This design was run with modified .lib files in place of the original ASAP7 PDK's. Gate delays, capacitances and power were changed (see the excerpt below), so these are not the results of the original ASAP7. The PDK's .lef, .gds and wire RC files are unchanged.

## config.mk

```make
export PLATFORM = asap7
export DESIGN_NAME = hazard_scoreboard
export DESIGN_NICKNAME = d
export VERILOG_FILES = /design/src/rtl/hazard_scoreboard.sv
export SDC_FILE = /design/constraint.sdc
export NUM_CORES = 1
export LEC_CHECK = 0
export BUFFER_PORTS_ARGS = -buffer_cell BUFx4_ASAP7_75t_R
export CORE_ASPECT_RATIO = 1.75
export CORE_MARGIN = 2.5
export CORE_UTILIZATION = 63
export CORNER = TC
export DETAILED_ROUTE_END_ITERATION = 6
export GPL_ROUTABILITY_DRIVEN = 0
export HOLD_SLACK_MARGIN = 5.0
export PLACE_DENSITY = 0.95
export SETUP_SLACK_MARGIN = 40.0
export SLEW_MARGIN = 10
export SYNTH_ARGS = -nofsm -noshare
export SYNTH_HDL_FRONTEND = slang
export SYNTH_SLANG_ARGS = --single-unit
export TC_NLDM_LIB_FILES = /design/modified/asap7sc7p5t_AO_RVT_TT_nldm_211120.lib /design/modified/asap7sc7p5t_INVBUF_RVT_TT_nldm_220122.lib /design/modified/asap7sc7p5t_OA_RVT_TT_nldm_211120.lib /design/modified/asap7sc7p5t_SIMPLE_RVT_TT_nldm_211120.lib /design/modified/asap7sc7p5t_SEQ_RVT_TT_nldm_220123.lib
```

## constraint.sdc

```tcl
# times in ps, capacitances in fF
create_clock -name clk -period 1173 [get_ports clk]
set_input_delay 234.6 -clock clk [delete_from_list [all_inputs] [get_ports clk]]
set_output_delay 234.6 -clock clk [all_outputs]
set_load 1 [all_outputs]
```

## src/rtl/hazard_scoreboard.sv

```systemverilog
`default_nettype none
// ============================================================================
//  Module   : hazard_scoreboard
//  Purpose  : ID-stage hazard unit. For every source operand it picks the
//             nearest valid producer among NUM_FWD downstream stages. It also
//             tracks a per-register busy scoreboard for long-latency ops and
//             raises a stall on not-ready producers, RAW-on-busy, WAW-on-busy
//             and in-flight capacity. A saturating counter records stalled
//             cycles.
//  Ports    : clk, rst          clock, asynchronous active-high reset
//             id_valid_i        valid instruction in ID
//             src_addr_i        source registers, operand i at [i*AW +: AW]
//             src_used_i        operand i actually read
//             fwd_rd_i/_we_i    destination / write enable of stage k
//             fwd_ready_i       stage k result available
//             issue_long_i/rd_i long-latency issue request and destination
//             lwb_valid_i/rd_i  long-latency write-back and destination
//             fwd_sel_o         0 = regfile, k+1 = stage k (per operand)
//             stall_o           hold ID
//             inflight_o        outstanding long-latency ops
//             stall_cycles_o    saturating count of stalled cycles
//  Notes    : NUM_REGS is expected to be a power of two.
//  Revision : 1.0  initial release
// ============================================================================
module hazard_scoreboard #(
    parameter int NUM_SRC      = 2,
    parameter int NUM_FWD      = 2,
    parameter int NUM_REGS     = 32,
    parameter int MAX_INFLIGHT = 4,
    parameter int WB_BYPASS    = 0,
    localparam int AW = $clog2(NUM_REGS),
    localparam int SW = $clog2(NUM_FWD + 1),
    localparam int CW = $clog2(MAX_INFLIGHT + 1)
) (
    input  logic                  clk,
    input  logic                  rst,
    input  logic                  id_valid_i,
    input  logic [NUM_SRC*AW-1:0] src_addr_i,
    input  logic [NUM_SRC-1:0]    src_used_i,
    input  logic [NUM_FWD*AW-1:0] fwd_rd_i,
    input  logic [NUM_FWD-1:0]    fwd_we_i,
    input  logic [NUM_FWD-1:0]    fwd_ready_i,
    input  logic                  issue_long_i,
    input  logic [AW-1:0]         issue_rd_i,
    input  logic                  lwb_valid_i,
    input  logic [AW-1:0]         lwb_rd_i,
    output logic [NUM_SRC*SW-1:0] fwd_sel_o,
    output logic                  stall_o,
    output logic [CW-1:0]         inflight_o,
    output logic [31:0]           stall_cycles_o
);

    logic [NUM_REGS-1:0] busy_q, busy_d;
    logic [NUM_REGS-1:0] busy_vis;
    logic [CW-1:0]       inflight_q, inflight_d;
    logic [31:0]         stall_cycles_q, stall_cycles_d;

    logic [NUM_SRC-1:0]  src_not_ready;
    logic [NUM_SRC-1:0]  src_busy;
    logic                waw_hazard;
    logic                cap_hazard;
    logic                stall;
    logic                accept;
    logic                lwb_dec;

    // Busy view used by the hazard checks; with bypass enabled a write-back
    // this cycle already releases its register.
    always_comb begin
        busy_vis = busy_q;
        if (WB_BYPASS != 0 && lwb_valid_i) begin
            busy_vis[lwb_rd_i] = 1'b0;
        end
    end

    for (genvar i = 0; i < NUM_SRC; i++) begin : g_src
        logic [AW-1:0] src;
        logic [SW-1:0] sel;
        logic          hit;
        logic          rdy;

        assign src = src_addr_i[i*AW +: AW];

        // Scan farthest to nearest so the nearest match overwrites: the
        // youngest producer is the only one holding the current value.
        always_comb begin
            sel = '0;
            hit = 1'b0;
            rdy = 1'b1;
            for (int k = NUM_FWD - 1; k >= 0; k--) begin
                if (fwd_we_i[k] && (fwd_rd_i[k*AW +: AW] != '0) &&
                    (fwd_rd_i[k*AW +: AW] == src)) begin
                    sel = SW'(k + 1);
                    hit = 1'b1;
                    rdy = fwd_ready_i[k];
                end
            end
        end

        assign fwd_sel_o[i*SW +: SW] = sel;
        assign src_not_ready[i]      = src_used_i[i] && hit && !rdy;
        // A pipeline match means a younger short op overwrote the register,
        // so the pending long result is no longer the one being read.
        assign src_busy[i]           = src_used_i[i] && !hit && busy_vis[src];
    end

    assign waw_hazard = issue_long_i && busy_vis[issue_rd_i];
    assign cap_hazard = issue_long_i && (inflight_q == CW'(MAX_INFLIGHT)) && !lwb_valid_i;
    assign stall      = id_valid_i &&
                        ((|src_not_ready) || (|src_busy) || waw_hazard || cap_hazard);
    assign accept     = issue_long_i && id_valid_i && !stall && (issue_rd_i != '0);
    // A write-back with nothing outstanding (e.g. left over from before a
    // reset) only clears bits and never underflows the counter.
    assign lwb_dec    = lwb_valid_i && (inflight_q != '0);

    always_comb begin
        busy_d = busy_q;
        if (lwb_valid_i) begin
            busy_d[lwb_rd_i] = 1'b0;
        end
        if (accept) begin
            busy_d[issue_rd_i] = 1'b1;   // set after clear: set wins
        end
        busy_d[0] = 1'b0;
    end

    always_comb begin
        inflight_d = inflight_q;
        if (accept && !lwb_dec) begin
            inflight_d = inflight_q + CW'(1);
        end else if (!accept && lwb_dec) begin
            inflight_d = inflight_q - CW'(1);
        end
    end

    always_comb begin
        stall_cycles_d = stall_cycles_q;
        if (stall && (stall_cycles_q != 32'hFFFF_FFFF)) begin
            stall_cycles_d = stall_cycles_q + 32'd1;
        end
    end

    always_ff @(posedge clk or posedge rst) begin
        if (rst) begin
            busy_q         <= '0;
            inflight_q     <= '0;
            stall_cycles_q <= '0;
        end else begin
            busy_q         <= busy_d;
            inflight_q     <= inflight_d;
            stall_cycles_q <= stall_cycles_d;
        end
    end

    assign stall_o        = stall;
    assign inflight_o     = inflight_q;
    assign stall_cycles_o = stall_cycles_q;

    a_lwb_outstanding: assert property (@(posedge clk) disable iff (rst)
        lwb_valid_i |-> (inflight_q != '0));

endmodule
`default_nettype wire
```

## asap7_excerpts/config.mk

```make
# Some lines of asap7/config.mk
# The design's config.mk overrides what is set with ?=.
export DONT_USE_CELLS          = *x1p*_ASAP7* *xp*_ASAP7*
export DONT_USE_CELLS          += SDF* ICG*
export IO_PLACER_H             ?= M4
export IO_PLACER_V             ?= M5
export MIN_ROUTING_LAYER       ?= M2
export MIN_CLK_ROUTING_LAYER   ?= M4
export MAX_ROUTING_LAYER       ?= M7
```

## asap7_excerpts/tech.lef

```lef
# Some lines of asap7/lef/asap7_tech_1x_201209.lef
LAYER M1
  TYPE ROUTING ;
  DIRECTION VERTICAL ;
  PITCH 0.036 ;
  WIDTH 0.018 ;
END M1
LAYER M2
  TYPE ROUTING ;
  DIRECTION HORIZONTAL ;
  WIDTH 0.018 ;
  PITCH 0.045 0.036 ;
END M2
LAYER M3
  TYPE ROUTING ;
  DIRECTION VERTICAL ;
  PITCH 0.036 ;
  WIDTH 0.018 ;
END M3
LAYER M4
  TYPE ROUTING ;
  DIRECTION HORIZONTAL ;
  PITCH 0.048 ;
  WIDTH 0.024 ;
END M4
LAYER M5
  TYPE ROUTING ;
  DIRECTION VERTICAL ;
  PITCH 0.048 ;
  WIDTH 0.024 ;
END M5
LAYER M6
  TYPE ROUTING ;
  DIRECTION HORIZONTAL ;
  PITCH 0.064 ;
  WIDTH 0.032 ;
END M6
LAYER M7
  TYPE ROUTING ;
  DIRECTION VERTICAL ;
  PITCH 0.064 ;
  WIDTH 0.032 ;
  TYPE ROUTING ;
  DIRECTION VERTICAL ;
END M7
# Some lines of asap7/lef/asap7sc7p5t_28_R_1x_220121a.lef
SITE asap7sc7p5t
  CLASS CORE ;
  SIZE 0.054 BY 0.270 ;
END asap7sc7p5t
```

## asap7_excerpts/setRC.tcl

```tcl
# Some lines of asap7/setRC.tcl
# kohm/um and fF/um, for estimates until the routed wires are extracted.
set_layer_rc -layer M2 -resistance 4.62311E-02 -capacitance 1.84542E-01
set_layer_rc -layer M3 -resistance 3.63251E-02 -capacitance 1.53955E-01
set_layer_rc -layer M4 -resistance 2.03083E-02 -capacitance 1.89434E-01
set_layer_rc -layer M5 -resistance 1.93005E-02 -capacitance 1.71593E-01
set_layer_rc -layer M6 -resistance 1.18619E-02 -capacitance 1.76146E-01
set_layer_rc -layer M7 -resistance 1.25311E-02 -capacitance 1.47030E-01
set_wire_rc -signal -resistance 3.23151E-02 -capacitance 1.73323E-01
set_wire_rc -clock -resistance 5.13971E-02 -capacitance 1.44549E-01
```

## asap7_excerpts/modified/cells.lib

```liberty
/* Modified .lib (not the original ASAP7 values) */
/* An excerpt, not the whole library; the values are the modified ones that the flow read. Cells:
   for some kinds of gate, the type with the most total area after synthesis of run 1. Some cells of
   the worst setup path after layout of run 1 are included. Delay tables are given for some arcs of
   that path, cut to the rows and columns near its slews and loads. Of an arc's conditions, only
   those that set its delay on the path are kept. Further tables are examples, with their first few
   index points only. All files have the units and conditions of the first. Other cells, attributes
   and tables are omitted. */
/* /design/modified/asap7sc7p5t_AO_RVT_TT_nldm_211120.lib (modified) */
library (asap7sc7p5t_AO_RVT_TT_nldm_211120) {
  delay_model : table_lookup;
  capacitive_load_unit (1,ff);
  leakage_power_unit : "1pW";
  time_unit : "1ps";
  voltage_unit : "1V";
  nom_voltage : 0.7;
  lu_table_template (delay_template_7x7_x1) {
    variable_1 : input_net_transition;
    variable_2 : total_output_net_capacitance;
  }
  cell (AO21x1_ASAP7_75t_R) {
    area : 0.08748;
    leakage_power () {
      value : 52.1732;
    }
    pin (Y) {
      direction : output;
      function : "(A1 * A2) + (B)";
    }
    pin (A1) {
      direction : input;
      capacitance : 0.556025;
    }
    pin (A2) {
      direction : input;
      capacitance : 0.57002;
    }
    pin (B) {
      direction : input;
      capacitance : 0.570737;
    }
  }
  cell (AOI21x1_ASAP7_75t_R) {
    area : 0.11664;
    pin (Y) {
      direction : output;
      function : "(!A1 * !B) + (!A2 * !B)";
      timing () {
        related_pin : "B";
        timing_sense : negative_unate;
        timing_type : combinational;
        when : "(A1 * !A2)";
        cell_rise (delay_template_7x7_x1) {
          index_1 ("20, 40");
          index_2 ("1.44, 2.88, 5.76, 11.52");
          values ( \
            "21.8662, 28.7544, 42.4813, 69.7989", \
            "28.4166, 36.706, 50.6367, 77.773" \
          );
        }
      }
    }
    pin (A1) {
      direction : input;
      capacitance : 1.11252;
    }
    pin (A2) {
      direction : input;
      capacitance : 0.963289;
    }
    pin (B) {
      direction : input;
      capacitance : 1.13437;
    }
  }
}
/* /design/modified/asap7sc7p5t_INVBUF_RVT_TT_nldm_220122.lib (modified) */
library (asap7sc7p5t_INVBUF_RVT_TT_nldm_211120) {
  lu_table_template (delay_template_7x7_x1) {
    variable_1 : input_net_transition;
    variable_2 : total_output_net_capacitance;
  }
  cell (BUFx2_ASAP7_75t_R) {
    area : 0.0729;
    leakage_power () {
      value : 75.0343;
    }
    pin (Y) {
      direction : output;
      function : "A";
    }
    pin (A) {
      direction : input;
      capacitance : 0.523593;
    }
  }
  cell (BUFx4_ASAP7_75t_R) {
    area : 0.10206;
    pin (Y) {
      direction : output;
      function : "A";
      timing () {
        related_pin : "A";
        timing_sense : positive_unate;
        timing_type : combinational;
        cell_fall (delay_template_7x7_x1) {
          index_1 ("5, 10, 20");
          index_2 ("2.88, 5.76, 11.52, 23.04, 46.08");
          values ( \
            "29.1201, 33.1676, 39.7592, 51.1279, 72.4566", \
            "30.9625, 34.9864, 41.5792, 52.9882, 74.3296", \
            "34.9345, 38.9723, 45.5682, 56.9857, 78.3368" \
          );
        }
      }
    }
    pin (A) {
      direction : input;
      capacitance : 0.527976;
    }
  }
  cell (INVx1_ASAP7_75t_R) {
    area : 0.04374;
    leakage_power () {
      value : 20.9751;
    }
    pin (Y) {
      direction : output;
      function : "!A";
      timing () {
        related_pin : "A";
        timing_sense : negative_unate;
        timing_type : combinational;
        cell_fall (delay_template_7x7_x1) {
          index_1 ("10, 20, 40");
          index_2 ("0.72, 1.44");
          values ( \
            "10.1812, 13.4107", \
            "13.3401, 17.6541", \
            "17.5151, 23.5258" \
          );
        }
      }
    }
    pin (A) {
      direction : input;
      capacitance : 0.812106;
    }
  }
}
/* /design/modified/asap7sc7p5t_OA_RVT_TT_nldm_211120.lib (modified) */
library (asap7sc7p5t_OA_RVT_TT_nldm_211120) {
  lu_table_template (delay_template_7x7_x1) {
    variable_1 : input_net_transition;
    variable_2 : total_output_net_capacitance;
  }
  power_lut_template (power_template_7x7_x1) {
    variable_1 : input_transition_time;
    variable_2 : total_output_net_capacitance;
  }
  cell (OA211x2_ASAP7_75t_R) {
    area : 0.11664;
    leakage_power () {
      value : 117.25;
    }
    pin (Y) {
      direction : output;
      function : "(A1 * B * C) + (A2 * B * C)";
      timing () {
        related_pin : "A1";
        timing_sense : positive_unate;
        timing_type : combinational;
        cell_rise (delay_template_7x7_x1) {
          index_1 ("5, 10, 20");
          index_2 ("1.44, 2.88");
          values ( \
            "28.1331, 32.6104", \
            "29.64, 34.1228", \
            "32.9498, 37.4165" \
          );
        }
      }
      internal_power () {
        related_pin : "C";
        when : "(!A1 * A2 * B)";
        rise_power (power_template_7x7_x1) {
          index_1 ("5, 10");
          index_2 ("1.44, 2.88, 5.76");
          values ( \
            "0.237186, 0.244977, 0.254931", \
            "0.234702, 0.242668, 0.253306" \
          );
        }
      }
    }
    pin (A1) {
      direction : input;
      capacitance : 0.639401;
    }
    pin (A2) {
      direction : input;
      capacitance : 0.677149;
    }
    pin (B) {
      direction : input;
      capacitance : 0.515894;
    }
    pin (C) {
      direction : input;
      capacitance : 0.529835;
    }
  }
}
/* /design/modified/asap7sc7p5t_SIMPLE_RVT_TT_nldm_211120.lib (modified) */
library (asap7sc7p5t_SIMPLE_RVT_TT_nldm_211120) {
  lu_table_template (delay_template_7x7_x1) {
    variable_1 : input_net_transition;
    variable_2 : total_output_net_capacitance;
  }
  power_lut_template (power_template_7x7_x1) {
    variable_1 : input_transition_time;
    variable_2 : total_output_net_capacitance;
  }
  cell (AND3x1_ASAP7_75t_R) {
    area : 0.08748;
    leakage_power () {
      value : 50.38;
    }
    pin (Y) {
      direction : output;
      function : "(A * B * C)";
    }
    pin (A) {
      direction : input;
      capacitance : 0.766682;
    }
    pin (B) {
      direction : input;
      capacitance : 0.71892;
    }
    pin (C) {
      direction : input;
      capacitance : 0.717977;
    }
  }
  cell (AND4x1_ASAP7_75t_R) {
    area : 0.10206;
    pin (Y) {
      direction : output;
      function : "(A * B * C * D)";
      timing () {
        related_pin : "C";
        timing_sense : positive_unate;
        timing_type : combinational;
        cell_fall (delay_template_7x7_x1) {
          index_1 ("20, 40");
          index_2 ("0.72, 1.44");
          values ( \
            "26.8289, 30.3217", \
            "34.052, 37.6626" \
          );
        }
      }
    }
    pin (A) {
      direction : input;
      capacitance : 0.773006;
    }
    pin (B) {
      direction : input;
      capacitance : 0.718277;
    }
    pin (C) {
      direction : input;
      capacitance : 0.714095;
    }
    pin (D) {
      direction : input;
      capacitance : 0.738113;
    }
  }
  cell (NAND2x1_ASAP7_75t_R) {
    area : 0.08748;
    leakage_power () {
      value : 39.2313;
    }
    pin (Y) {
      direction : output;
      function : "(!A) + (!B)";
      timing () {
        related_pin : "B";
        timing_sense : negative_unate;
        timing_type : combinational;
        cell_fall (delay_template_7x7_x1) {
          index_1 ("40, 80");
          index_2 ("2.88, 5.76");
          values ( \
            "22.9354, 32.4272", \
            "29.7202, 42.6206" \
          );
        }
      }
      internal_power () {
        related_pin : "B";
        rise_power (power_template_7x7_x1) {
          index_1 ("5, 10");
          index_2 ("0.72, 1.44");
          values ( \
            "0.174506, 0.181447", \
            "0.16764, 0.173079" \
          );
        }
      }
    }
    pin (A) {
      direction : input;
      capacitance : 1.28724;
    }
    pin (B) {
      direction : input;
      capacitance : 1.28743;
    }
  }
  cell (NOR2x1_ASAP7_75t_R) {
    area : 0.08748;
    leakage_power () {
      value : 36.9283;
    }
    pin (Y) {
      direction : output;
      function : "(!A * !B)";
      timing () {
        related_pin : "A";
        timing_sense : negative_unate;
        timing_type : combinational;
        cell_rise (delay_template_7x7_x1) {
          index_1 ("5, 10");
          index_2 ("0.72, 1.44");
          values ( \
            "9.49606, 12.3667", \
            "11.0345, 13.9278" \
          );
        }
      }
    }
    pin (A) {
      direction : input;
      capacitance : 1.12152;
    }
    pin (B) {
      direction : input;
      capacitance : 1.13924;
    }
  }
  cell (OR3x1_ASAP7_75t_R) {
    area : 0.08748;
    leakage_power () {
      value : 81.9928;
    }
    pin (Y) {
      direction : output;
      function : "(A) + (B) + (C)";
    }
    pin (A) {
      direction : input;
      capacitance : 0.721641;
    }
    pin (B) {
      direction : input;
      capacitance : 0.674736;
    }
    pin (C) {
      direction : input;
      capacitance : 0.675085;
    }
  }
  cell (OR4x1_ASAP7_75t_R) {
    area : 0.10206;
    pin (Y) {
      direction : output;
      function : "(A) + (B) + (C) + (D)";
      timing () {
        related_pin : "D";
        timing_sense : positive_unate;
        timing_type : combinational;
        cell_fall (delay_template_7x7_x1) {
          index_1 ("5, 10, 20");
          index_2 ("0.72, 1.44, 2.88");
          values ( \
            "50.9769, 56.6353, 65.8077", \
            "52.3816, 58.0225, 67.1936", \
            "54.9731, 60.6431, 69.8132" \
          );
        }
      }
    }
    pin (A) {
      direction : input;
      capacitance : 0.727333;
    }
    pin (B) {
      direction : input;
      capacitance : 0.673263;
    }
    pin (C) {
      direction : input;
      capacitance : 0.668288;
    }
    pin (D) {
      direction : input;
      capacitance : 0.692023;
    }
  }
  cell (TIEHIx1_ASAP7_75t_R) {
    area : 0.04374;
    leakage_power () {
      value : 0.455953;
    }
    pin (H) {
      direction : output;
      function : "1";
    }
  }
  cell (XNOR2x2_ASAP7_75t_R) {
    area : 0.16038;
    leakage_power () {
      value : 184.499;
    }
    pin (Y) {
      direction : output;
      function : "(A * B) + (!A * !B)";
    }
    pin (A) {
      direction : input;
      capacitance : 0.982382;
    }
    pin (B) {
      direction : input;
      capacitance : 0.949751;
    }
  }
  cell (XOR2x2_ASAP7_75t_R) {
    area : 0.16038;
    pin (Y) {
      direction : output;
      function : "(A * !B) + (!A * B)";
      timing () {
        related_pin : "B";
        timing_sense : positive_unate;
        timing_type : combinational;
        when : "!A";
        cell_fall (delay_template_7x7_x1) {
          index_1 ("20, 40, 80");
          index_2 ("1.44, 2.88");
          values ( \
            "40.3001, 45.114", \
            "46.8165, 51.6462", \
            "57.0147, 62.1091" \
          );
        }
      }
    }
    pin (A) {
      direction : input;
      capacitance : 0.930045;
    }
    pin (B) {
      direction : input;
      capacitance : 0.981751;
    }
  }
}
/* /design/modified/asap7sc7p5t_SEQ_RVT_TT_nldm_220123.lib (modified) */
library (asap7sc7p5t_SEQ_RVT_TT_nldm_220123) {
  lu_table_template (delay_template_7x7) {
    variable_1 : input_net_transition;
    variable_2 : total_output_net_capacitance;
  }
  power_lut_template (passive_power_template_7x1) {
    variable_1 : input_transition_time;
  }
  cell (DFFASRHQNx1_ASAP7_75t_R) {
    area : 0.37908;
    leakage_power () {
      value : 173.133;
    }
    pin (QN) {
      direction : output;
      function : "IQN";
      timing () {
        related_pin : "CLK";
        timing_sense : non_unate;
        timing_type : rising_edge;
        cell_rise (delay_template_7x7) {
          index_1 ("5, 10");
          index_2 ("0.72, 1.44");
          values ( \
            "67.1847, 73.9791", \
            "69.444, 76.2362" \
          );
        }
      }
    }
    pin (CLK) {
      direction : input;
      capacitance : 0.532334;
      internal_power () {
        when : "(!D * !RESETN * !SETN * !QN)";
        rise_power (passive_power_template_7x1) {
          index_1 ("5, 10, 20");
          values ( \
            "0.18958, 0.187517, 0.184052" \
          );
        }
      }
    }
    pin (D) {
      direction : input;
      capacitance : 0.645931;
    }
    pin (RESETN) {
      direction : input;
      capacitance : 0.850758;
    }
    pin (SETN) {
      direction : input;
      capacitance : 1.24137;
    }
    ff (IQN,IQNN) {
      clear : "!SETN";
      clocked_on : "CLK";
      next_state : "!D";
      preset : "!RESETN";
    }
  }
}
```

# results with the modified .lib
### The excerpt's cells in the synthesized netlist of run 1

Instances and area:

| cell | count | area of all instances (sq um) |
|---|---|---|
| DFFASRHQNx1 | 66 | 25.019 |
| NAND2x1 | 71 | 6.211 |
| OA211x2 | 36 | 4.199 |
| INVx1 | 88 | 3.849 |
| XNOR2x2 | 19 | 3.047 |
| AND3x1 | 33 | 2.887 |
| BUFx2 | 38 | 2.770 |
| OR3x1 | 25 | 2.187 |
| AO21x1 | 24 | 2.100 |
| AOI21x1 | 13 | 1.516 |
| NOR2x1 | 16 | 1.400 |
| OR4x1 | 13 | 1.327 |
| XOR2x2 | 8 | 1.283 |
| AND4x1 | 12 | 1.225 |
| TIEHIx1 | 1 | 0.044 |
| other types (19) | 112 | 14.011 |
| total | 575 | 73.075 |

### Slew, load and delay along the final worst setup path of run 1

Extracted parasitics: loads include the wires, and delays are computed at the effective capacitance, not at the whole load.

| launch | value |
|---|---|
| path type | input -> output |
| input arrival | 234.6 ps |

Arcs:

| cell | pins | edges | wire delay to the input (ps) | input transition (ps) | fanout | load (fF) | cell delay (ps) | arrival at the output (ps) |
|---|---|---|---|---|---|---|---|---|
| BUFx4 | A -> Y | fall -> fall | 0.1 | 0.2 | 29 | 30.26 | 51.7 | 286.3 |
| XOR2x2 | B -> Y | fall -> fall | 7.7 | 75.3 | 1 | 0.76 | 53.4 | 347.5 |
| OR5x1 | E -> Y | fall -> fall | 0.1 | 14.5 | 1 | 0.75 | 66.1 | 413.6 |
| OR2x2 | B -> Y | fall -> fall | 0.1 | 22.3 | 4 | 3.50 | 45.2 | 458.9 |
| AND4x1 | C -> Y | fall -> fall | 0.5 | 25.9 | 1 | 1.03 | 30.5 | 489.8 |
| OR4x1 | D -> Y | fall -> fall | 0.1 | 13.9 | 2 | 1.83 | 61.5 | 551.4 |
| AOI21x1 | B -> Y | fall -> rise | 0.1 | 30.9 | 3 | 3.57 | 36.2 | 587.8 |
| NAND2x1 | B -> Y | rise -> fall | 0.5 | 50.0 | 3 | 3.68 | 27.3 | 615.6 |
| NAND2x1 | B -> Y | fall -> rise | 0.4 | 35.0 | 2 | 2.65 | 26.6 | 642.6 |
| INVx1 | A -> Y | rise -> fall | 0.2 | 31.9 | 1 | 0.62 | 15.1 | 657.9 |
| BUFx4 | A -> Y | fall -> fall | 0.0 | 15.7 | 1 | 1.94 | 31.8 | 689.8 |

| end of the path | value |
|---|---|
| arrival | 690.0 ps |
| data required time | 938.4 ps |
| setup slack | 248.4 ps |

# results with the modified .lib
==> results of run 1 <==
## through the flow
step | hold slack, ps | setup slack [ps] | std cells
final | 85.09 | 248.4 | 800
after global routing | 88.04 | 236.7 | 800
after CTS | 85.21 | 255.0 | 800
after detailed placement | 85.80 | 256.9 | 784
after global placement | 84.52 | 262.9 | 784
after floorplan | 82.00 | 348.0 | 640
## flip-flops by register name, indices dropped and copies added, names as in the netlist
register / cells
inflight_o: 3
stall_cycles_o: 32
busy_q: 31
## area by class of cell
| class | count | area share [%] |
|---|---|---|
| clock buffers | 12 | 1.483 |
| clock inverters | 4 | 0.3067 |
| well taps | 104 | 3.545 |
| multi-input cells | 379 | 47.87 |
| inverters | 88 | 4.533 |
| repair buffers | 81 | 9.646 |
| flip-flops and latches | 66 | 29.24 |
| tie cells | 66 | 3.374 |
## per-layer routing
| layer | routed length (um) | up-vias | share of wire, % | track usage [%] |
|---|---|---|---|---|
| M1 | - | 2111 | - | - |
| M2 | 489 | 3107 | 27 | 14.55 |
| M3 | 1004 | 512 | 56 | 19.85 |
| M4 | 248 | 46 | 14 | 4.018 |
| M5 | 43 | 0 | 2.4 | 1.810 |
| M6 | 0 | 0 | 0 | 0 |
| M7 | 0 | - | 0 | 0 |
## power groups by stage
stage	Combinational [mW]	Sequential (mW)	Clock [mW]
after global placement	0.0904	0.0764	0
after CTS	0.0926	0.0759	0.0397
after floorplan	0.0774	0.0703	0
final	0.0929	0.0762	0.0396
after detailed placement	0.0923	0.0772	0
after global routing	0.0971	0.0771	0.0416
## logic make-up after synthesis
| group | after synthesis | synth area share, % |
|---|---|---|
| buffers and inverters | 129 | 9.657 |
| other | 1 | 0.05986 |
| XOR/XNOR | 43 | 9.757 |
| AND/OR/NAND/NOR | 199 | 25.26 |
| flip-flops | 66 | 34.24 |
| AO/OA/AOI/OAI | 137 | 21.03 |
## path summary, 6_finish.rpt
path	slack, ps	end	startpoint
min in group asynchronous	233	stall_cycles_o[17]	rst
setup reg to reg	407	stall_cycles_o[30]	stall_cycles_o[0]
hold reg to reg	85	stall_cycles_o[29]	stall_cycles_o[29]
setup / recovery	248	stall_o	src_addr_i[0]
max in group asynchronous	886	busy_q[5]	rst
hold / removal	85	stall_cycles_o[29]	stall_cycles_o[29]
## cells in the final DEF (no fill, tap or decap), types with 3 or more instances in the layout
master	netlist	routed
BUFx4	0	89
INVx1	88	87
NAND2x1	71	71
DFFASRHQNx1	66	66
TIEHIx1	1	66
OA211x2	36	36
AND3x1	33	33
OA21x2	26	26
OR3x1	25	25
AO21x1	24	24
XNOR2x2	19	19
NOR2x1	16	16
XNOR2x1	16	16
AO32x1	15	15
OR4x1	13	13
AOI21x1	13	13
AND4x1	12	12
OAI21x1	12	12
XOR2x2	8	8
OR5x1	7	7
AND2x2	5	5
AND3x2	5	5
OR2x2	4	4
AO221x1	4	4
AND5x1	4	4
NOR3x1	3	3
INVx3	0	3
BUFx4f	0	3
==> impl_metrics.csv, run 1 <==
group,metric,value,unit
timing,skew,5.418,ps
clocking,htreeDepth,3,
routing,drc,0,
worst_setup_path,cp.arrival,690,ps
timing,rsz0062_at_grt,"no",
finish,antenna_cells,0,
timing,relSlewSlack,23.23,%
routing,dr.pass1.iters,4,
power_and_ir_drop,netSwitchingFraction,45.96,%
worst_setup_path,critPathBufInv,3,
power_and_ir_drop,power,0.2087,mW
worst_setup_path,crit_type,"in -> out",
grt,grt_use_total,8.387,%
finish,nets,732,
floorplan,rows,52,
finish,nFillCells,524,
clocking,insertion_delay,71,ps
timing,min_period,924.6,ps
logic_synthesis,postSynthAreaPerCell,0.1271,um^2
clocking,clockBufferDepth,2,
logic_synthesis,synthFlopType,"DFFASRHQNx1",
finish,area_growth,17.08,%
placement,place_area,84.02,um^2
logic_synthesis,synthCells,575,
power_and_ir_drop,p_leak,38.57,nW
logic_synthesis,netlist-cell-type-count,34,
timing,fmax,1081,MHz
timing,drv_slew,0,
hold_path,min_path_cells,1,
routing,via_per_inst,7.220,
power_and_ir_drop,p_switching,0.09593,mW
routing,ant_nets,0,
worst_setup_path,crit_slowest_cell,"OR5x1",
finish,final_cell_area,85.56,um^2
worst_setup_path,crit_chain,"BUFx4 -> XOR2x2 -> OR5x1 -> OR2x2 -> AND4x1 -> OR4x1 -> AOI21x1 -> NAND2x1 -> NAND2x1 -> INVx1 -> BUFx4",
timing,hold_viol,0,
timing,setup_viol,0,
placement,port_buffers,80,
floorplan,die_w,13.14,um
grt,grt_pass1_wl,2767,um
clocking,clk_pin_slew,27,ps
worst_setup_path,required,938,ps
clocking,cts_tree,"done",
worst_setup_path,rr_worst_depth,9,
clocking,clock-sinks,66,
logic_synthesis,synth_top_area_share,34.24,%
floorplan,core-area,113.7,um^2
routing,wl_per_cell,2.233,um
finish,seq_area,25.02,um^2
clocking,hold_buffers,0,
finish,multi_input_area,40.96,um^2
logic_synthesis,synth_area_leaders,"DFFASRHQNx1 (34%), NAND2x1 (8.5%), OA211x2 (5.7%), INVx1 (5.3%), XNOR2x2 (4.2%)",
worst_setup_path,crit_cells,11,
worst_setup_path,critical_path.top_delay_family,"simple AND/OR/NAND/NOR gates",
worst_setup_path,slowest_delay,66,ps
power_and_ir_drop,power_frac_clock,19.0,%
timing,worst_pin_slew,245.7,ps
grt,grt_pass1_vias,5369,
routing,dr_total_vias,5776,
run_status,status,"finished clean",
power_and_ir_drop,p_comb_share,44.5,%
floorplan,dieArea,252.9,um^2
grt,grt.overflow.total,0,
worst_setup_path,start_kind,"input pin",
logic_synthesis,ys.warnings.count,1,
routing,drt_wl_total,1786,um
logic_synthesis,netlist_top_cells_count,"INVx1 (88), NAND2x1 (71), DFFASRHQNx1 (66)",
clocking,postCtsSetupBuffers,0,
logic_synthesis,syn_area,73.08,um^2
floorplan,boundaryPins,81,
finish,drive_above_1_share,29.31,%
worst_setup_path,crit_fanout,29,
power_and_ir_drop,max-vdd-ir-drop,0.7700,mV
timing,tns,0,ps
hold_path,hold_path.class,"reg -> reg",
clocking,cts_root_buf,"BUFx4",
placement,dpl.hpwl,1454,um
logic_synthesis,async_flop_share,100.0,%
logic_synthesis,ys_seq_area_share,34.24,%
floorplan,chipHeight,19.25,um
finish,final_util,75.23,%
clocking,ctsResizeCount,0,
logic_synthesis,yosys_register_bits,66,
timing,fin_crit_sh,78.83,%
power_and_ir_drop,power_density,2440,mW/mm^2
power_and_ir_drop,p_int,0.1128,mW
logic_synthesis,yosysTopAreaCell,"DFFASRHQNx1",
routing,first_iter_violations,169,
power_and_ir_drop,seqPwrFrac,36.5,%
worst_setup_path,critPathCaptureType,"output pin",
clocking,cts_buffers,9,
logic_synthesis,synth_most_common_cell,"INVx1",
grt,grt_max_degree,67,
floorplan,start_util,64.26,%
flow_run,drv_cap,0,
Note: power is estimated with default switching activity, not from simulation.
==> run 2: changes to the inputs <==
Settings changed: CORE_UTILIZATION 63 to 59.
Clock period 1173 ps to 860 ps, I/O delays scaled along.
# results with the modified .lib
==> run 2 against run 1 <==
- critical path depth unchanged
- global-route usage down 0.26 points
- clock power increased by 61%
- clock skew increased by 1.3 ps
- sequential share of layout area down 0.25 points
- power grew 41%
- worst hold slack better by 1.7 ps
==> impl_metrics.csv, run 2 (same netlist as run 1, synthesis figures left out) <==
group,metric,value,unit
routing,drc,0,
finish,largest_reg_flops,32,
worst_setup_path,crit_type,"in -> out",
run_status,status,"finished clean",
clocking,postCtsSetupBuffers,0,
grt,grt_max_degree,67,
clocking,hold_buffers,0,
floorplan,die_w,13.41,um
floorplan,rows,53,
worst_setup_path,critPathLaunch,"src_addr_i[6]",
finish,antenna_cells,0,
power_and_ir_drop,max-vdd-ir-drop,1.019,mV
timing,drv_slew,0,
grt,grt_use_total,8.126,%
routing,dr.pass1.iters,4,
routing,first_iter_violations,211,
routing,via_per_inst,7.379,
worst_setup_path,start_kind,"input pin",
worst_setup_path,cp.arrival,613,ps
worst_setup_path,timing.critical_path.to,"stall_o",
worst_setup_path,reg2reg_to,"stall_cycles_o[30]",
timing,setup_viol,0,
routing,drt_wl_total,1841,um
timing,relSlewSlack,20.96,%
clocking,clock-sinks,66,
timing,hold_viol,0,
finish,area_growth,18.08,%
worst_setup_path,rr_worst_depth,9,
timing,skew,6.714,ps
worst_setup_path,required,688,ps
floorplan,core-area,119.8,um^2
hold_path,hold_path.class,"reg -> reg",
floorplan,dieArea,264.5,um^2
grt,grt_pass1_vias,5387,
finish,layout_common_cells,"BUFx4 (89), INVx1 (87), NAND2x1 (71)",
worst_setup_path,reg2reg_from,"stall_cycles_o[0]",
timing,worst_pin_slew,252.9,ps
timing,rsz0062_at_grt,"no",
power_and_ir_drop,power,0.2953,mW
clocking,clk_pin_slew,27,ps
flow_run,drv_cap,0,
routing,wl_per_cell,2.290,um
clocking,htreeDepth,3,
clocking,ctsResizeCount,0,
power_and_ir_drop,power_density,3423,mW/mm^2
timing,fmax,1275,MHz
timing,min_period,784.5,ps
routing,ant_nets,0,
clocking,cts_tree,"done",
worst_setup_path,rrSetupSlack,97,ps
timing,fin_crit_sh,91.23,%
floorplan,start_util,61.01,%
worst_setup_path,crit_fanout,15,
grt,grt.overflow.total,0,
power_and_ir_drop,p_leak,39.23,nW
routing,dr_total_vias,5933,
finish,final_util,72.04,%
floorplan,chipHeight,19.72,um
worst_setup_path,critPathCaptureType,"output pin",
clocking,insertion_delay,73,ps
placement,dpl.hpwl,1500,um
grt,grt_pass1_wl,2776,um
clocking,clockBufferDepth,2,
finish,layout_commonest_cell,"BUFx4",
timing,tns,0,ps
finish,drive_above_1_share,29.51,%
floorplan,boundaryPins,81,
placement,port_buffers,80,
clocking,cts_root_buf,"BUFx4",
clocking,cts_buffers,9,
finish,nets,735,
-- run 2: worst max-delay path, cell delays in order --
cell and delay [ps]:
BUFx4 40, XNOR2x2 47, AND4x1 40, AND4x1 73
NOR3x1 29, OR4x1 61, AOI21x1 37, NAND2x1 28
NAND2x1 28, INVx1 17, BUFx4 32
-- run 2: worst min-delay path by stage --
| stage | cells after the start | end | from |
|---|---|---|---|
| final | 1 | stall_cycles_o[29] | stall_cycles_o[29] |
| after global routing | 1 | stall_cycles_o[27] | stall_cycles_o[27] |
| after detailed placement | 1 | stall_cycles_o[29] | stall_cycles_o[29] |
| after global placement | 1 | stall_cycles_o[12] | stall_cycles_o[12] |
| after CTS | 1 | stall_cycles_o[29] | stall_cycles_o[29] |
| after floorplan | 1 | stall_cycles_o[29] | stall_cycles_o[29] |
-- run 2: area by class of cell --
class | count | area (um^2)
fill | 517 | 33.49
clock inverter | 2 | 0.1458
inverter | 88 | 3.878
multi-input combinational | 379 | 40.96
tap | 106 | 3.091
sequential | 66 | 25.02
timing repair buffer | 84 | 8.515
clock buffer | 13 | 1.793
tie | 66 | 2.887
-- run 2: layer usage --
layer,wire length [um],vias to the layer above,global-route usage [%]
M6,0,0,0
M4,253,49,4.212
M5,33,0,1.658
M3,1056,525,19.46
M7,0,-,0
M2,497,3243,13.55
M1,-,2116,-
-- run 2: per-stage QoR --
stage	cells	hold WS (ps)	setup slack, ps	cell area, um^2
after floorplan	640	82.00	160.2	75.92
after global placement	789	84.87	98.62	84.35
after detailed placement	789	86.03	84.55	84.35
after CTS	804	85.70	82.47	86.28
after global routing	804	88.17	65.85	86.28
final	804	86.77	75.46	86.28
-- run 2: power by group --
group,internal (mW),switching [mW],total [mW],leakage (nW)
clock,0.0270,0.0365,0.0636,1.37
sequential,0.0747,0.0295,0.104,7.05
combinational,0.0611,0.0664,0.128,30.8
total,0.163,0.132,0.295,39.2
==> run 3: changes to the inputs <==
Settings changed: RECOVER_POWER set to 100.
# results with the modified .lib
==> run 3 against run 2 <==
- the flow now finishes with violations (max-slew violations)
- non-clock buffer count did not move
- global-route usage did not move
- critical path depth did not move
- register-to-register slack improved by 2 ps
- utilization fell by 0.17 points
- setup slack got worse by 7.6 ps
==> impl_metrics.csv, run 3 (same netlist as run 1, synthesis figures left out) <==
group,metric,value,unit
timing,min_period,792.1,ps
finish,largest_reg_flops,32,
routing,wl_per_cell,2.289,um
routing,dr.pass1.iters,4,
clocking,clockBufferDepth,2,
finish,antenna_cells,0,
floorplan,chipHeight,19.72,um
floorplan,start_util,61.01,%
grt,grt_use_total,8.126,%
routing,drc,0,
timing,fin_crit_sh,92.11,%
timing,fmax,1262,MHz
floorplan,core-area,119.8,um^2
power_and_ir_drop,p_leak,38.96,nW
clocking,insertion_delay,73,ps
floorplan,die_w,13.41,um
worst_setup_path,rrSetupSlack,99,ps
timing,worst_pin_slew,360.3,ps
timing,tns,0,ps
placement,place_area,84.35,um^2
timing,skew,6.687,ps
finish,final_cell_area,86.08,um^2
power_and_ir_drop,p_comb_share,43.1,%
power_and_ir_drop,power_frac_clock,21.5,%
grt,grt_max_degree,67,
clocking,cts_tree,"done",
clocking,htreeDepth,3,
routing,via_per_inst,7.383,
finish,drive_above_1_share,28.65,%
grt,grt_pass1_vias,5387,
floorplan,dieArea,264.5,um^2
floorplan,boundaryPins,81,
routing,drt_wl_total,1840,um
timing,rsz0062_at_grt,"no",
hold_path,hold_path.class,"reg -> reg",
power_and_ir_drop,netSwitchingFraction,44.84,%
finish,finalNonFillerCells,804,
timing,hold_viol,0,
worst_setup_path,required,688,ps
power_and_ir_drop,p_int,0.1626,mW
grt,grt.overflow.total,0,
placement,dpl.hpwl,1500,um
worst_setup_path,rr_worst_depth,9,
timing,setup_viol,0,
grt,grt_pass1_wl,2776,um
run_status,violations,"max-slew violations",
finish,layout_commonest_cell,"INVx1",
worst_setup_path,reg2reg_from,"stall_cycles_o[0]",
routing,first_iter_violations,214,
placement,dp_cells,789,
finish,seq_area,25.02,um^2
clocking,hold_buffers,0,
power_and_ir_drop,p_switching,0.1322,mW
run_status,status,"finished with violations",
finish,nets,735,
finish,area_growth,17.80,%
routing,dr_total_vias,5936,
worst_setup_path,critPathCaptureType,"output pin",
clocking,clk_pin_slew,27,ps
power_and_ir_drop,max-vdd-ir-drop,1.018,mV
hold_path,min_from,"stall_cycles_o[29]",
clocking,postCtsSetupBuffers,0,
worst_setup_path,start_kind,"input pin",
clocking,cts_buffers,9,
finish,layout_common_cells,"INVx1 (88), BUFx4 (87), NAND2x1 (71)",
routing,ant_nets,0,
timing,relSlewSlack,-12.58,%
worst_setup_path,crit_fanout,15,
hold_path,min_path_cells,1,
worst_setup_path,cp.arrival,620,ps
placement,preCtsSetupSlack,84.55,ps
finish,nFillCells,526,
floorplan,rows,53,
clocking,cts_root_buf,"BUFx4",
timing,drv_slew,67,
placement,port_buffers,80,
finish,multi_input_area,40.88,um^2
worst_setup_path,crit_type,"in -> out",
timing,setup_ws,67.85,ps
power_and_ir_drop,power_density,3426,mW/mm^2
hold_path,whs_endpoint,"stall_cycles_o[29]",
worst_setup_path,reg2reg_to,"stall_cycles_o[30]",
clocking,clock-sinks,66,
power_and_ir_drop,seqPwrFrac,35.4,%
clocking,ctsResizeCount,0,
flow_run,drv_cap,0,
## run 3: changes by cell type in the layout (fill, tap and decap cells not counted)
| cell | previous run | this run |
|---|---|---|
| INVx3 | 3 | 2 |
| BUFx2 | 0 | 5 |
| INVx1 | 87 | 88 |
| AND3x1 | 33 | 38 |
| BUFx3 | 4 | 1 |
| AND3x2 | 5 | 0 |
| BUFx4 | 89 | 87 |
## run 3: power by group through the flow
| stage | logic (mW) | registers (mW) | clock network [mW] |
|---|---|---|---|
| floorplan | 0.106 | 0.0958 | 0 |
| global placement | 0.124 | 0.104 | 0 |
| detailed placement | 0.127 | 0.105 | 0 |
| CTS | 0.127 | 0.104 | 0.0633 |
| global route | 0.132 | 0.106 | 0.0660 |
| finish | 0.127 | 0.104 | 0.0634 |
## run 3: worst max-delay path: stages
cell and delay [ps]:
BUFx2 43, XNOR2x2 52, AND4x1 41, AND4x1 73
NOR3x1 29, OR4x1 61, AOI21x1 37, NAND2x1 28
NAND2x1 28, INVx1 17, BUFx4 32
## run 3: how the worst max path moves through the flow
stage	startpoint	endpoint	slack [ps]	cells past startpoint
6_report	src_addr_i[6]	stall_o	68	11
5_1_grt	src_addr_i[6]	stall_o	57	11
4_1_cts	src_addr_i[6]	stall_o	82	11
3_5_place_dp	src_addr_i[6]	stall_o	85	11
3_3_place_gp	src_addr_i[6]	stall_o	99	11
2_1_floorplan	src_addr_i[5]	stall_o	160	10
## run 3: area by class of cell
class                      instances  area share (%)
tie                               66           3.354
timing repair buffer              84           9.773
inverter                          88           4.472
sequential                        66           29.07
clock buffer                      13           2.083
multi-input combinational        379           47.49
clock inverter                     2          0.1694
tap                              106           3.591
## run 3: per-stage QoR
stage,power [mW],hold slack [ps],util (%)
floorplan,0.2014,82.00,-
global placement,0.2281,84.87,70.42
detailed placement,0.2321,86.03,70.42
CTS,0.2942,85.70,72.04
global route,0.3041,88.17,71.87
finish,0.2949,86.77,71.87
## run 3: routing by layer
metal  wire, um  up-vias  global-route usage [%]
M7            0        -                       0
M2          495     3247                   13.55
M6            0        0                       0
M3         1052      520                   19.46
M5           35        0                   1.658
M4          257       53                   4.212
M1            -     2116                       -
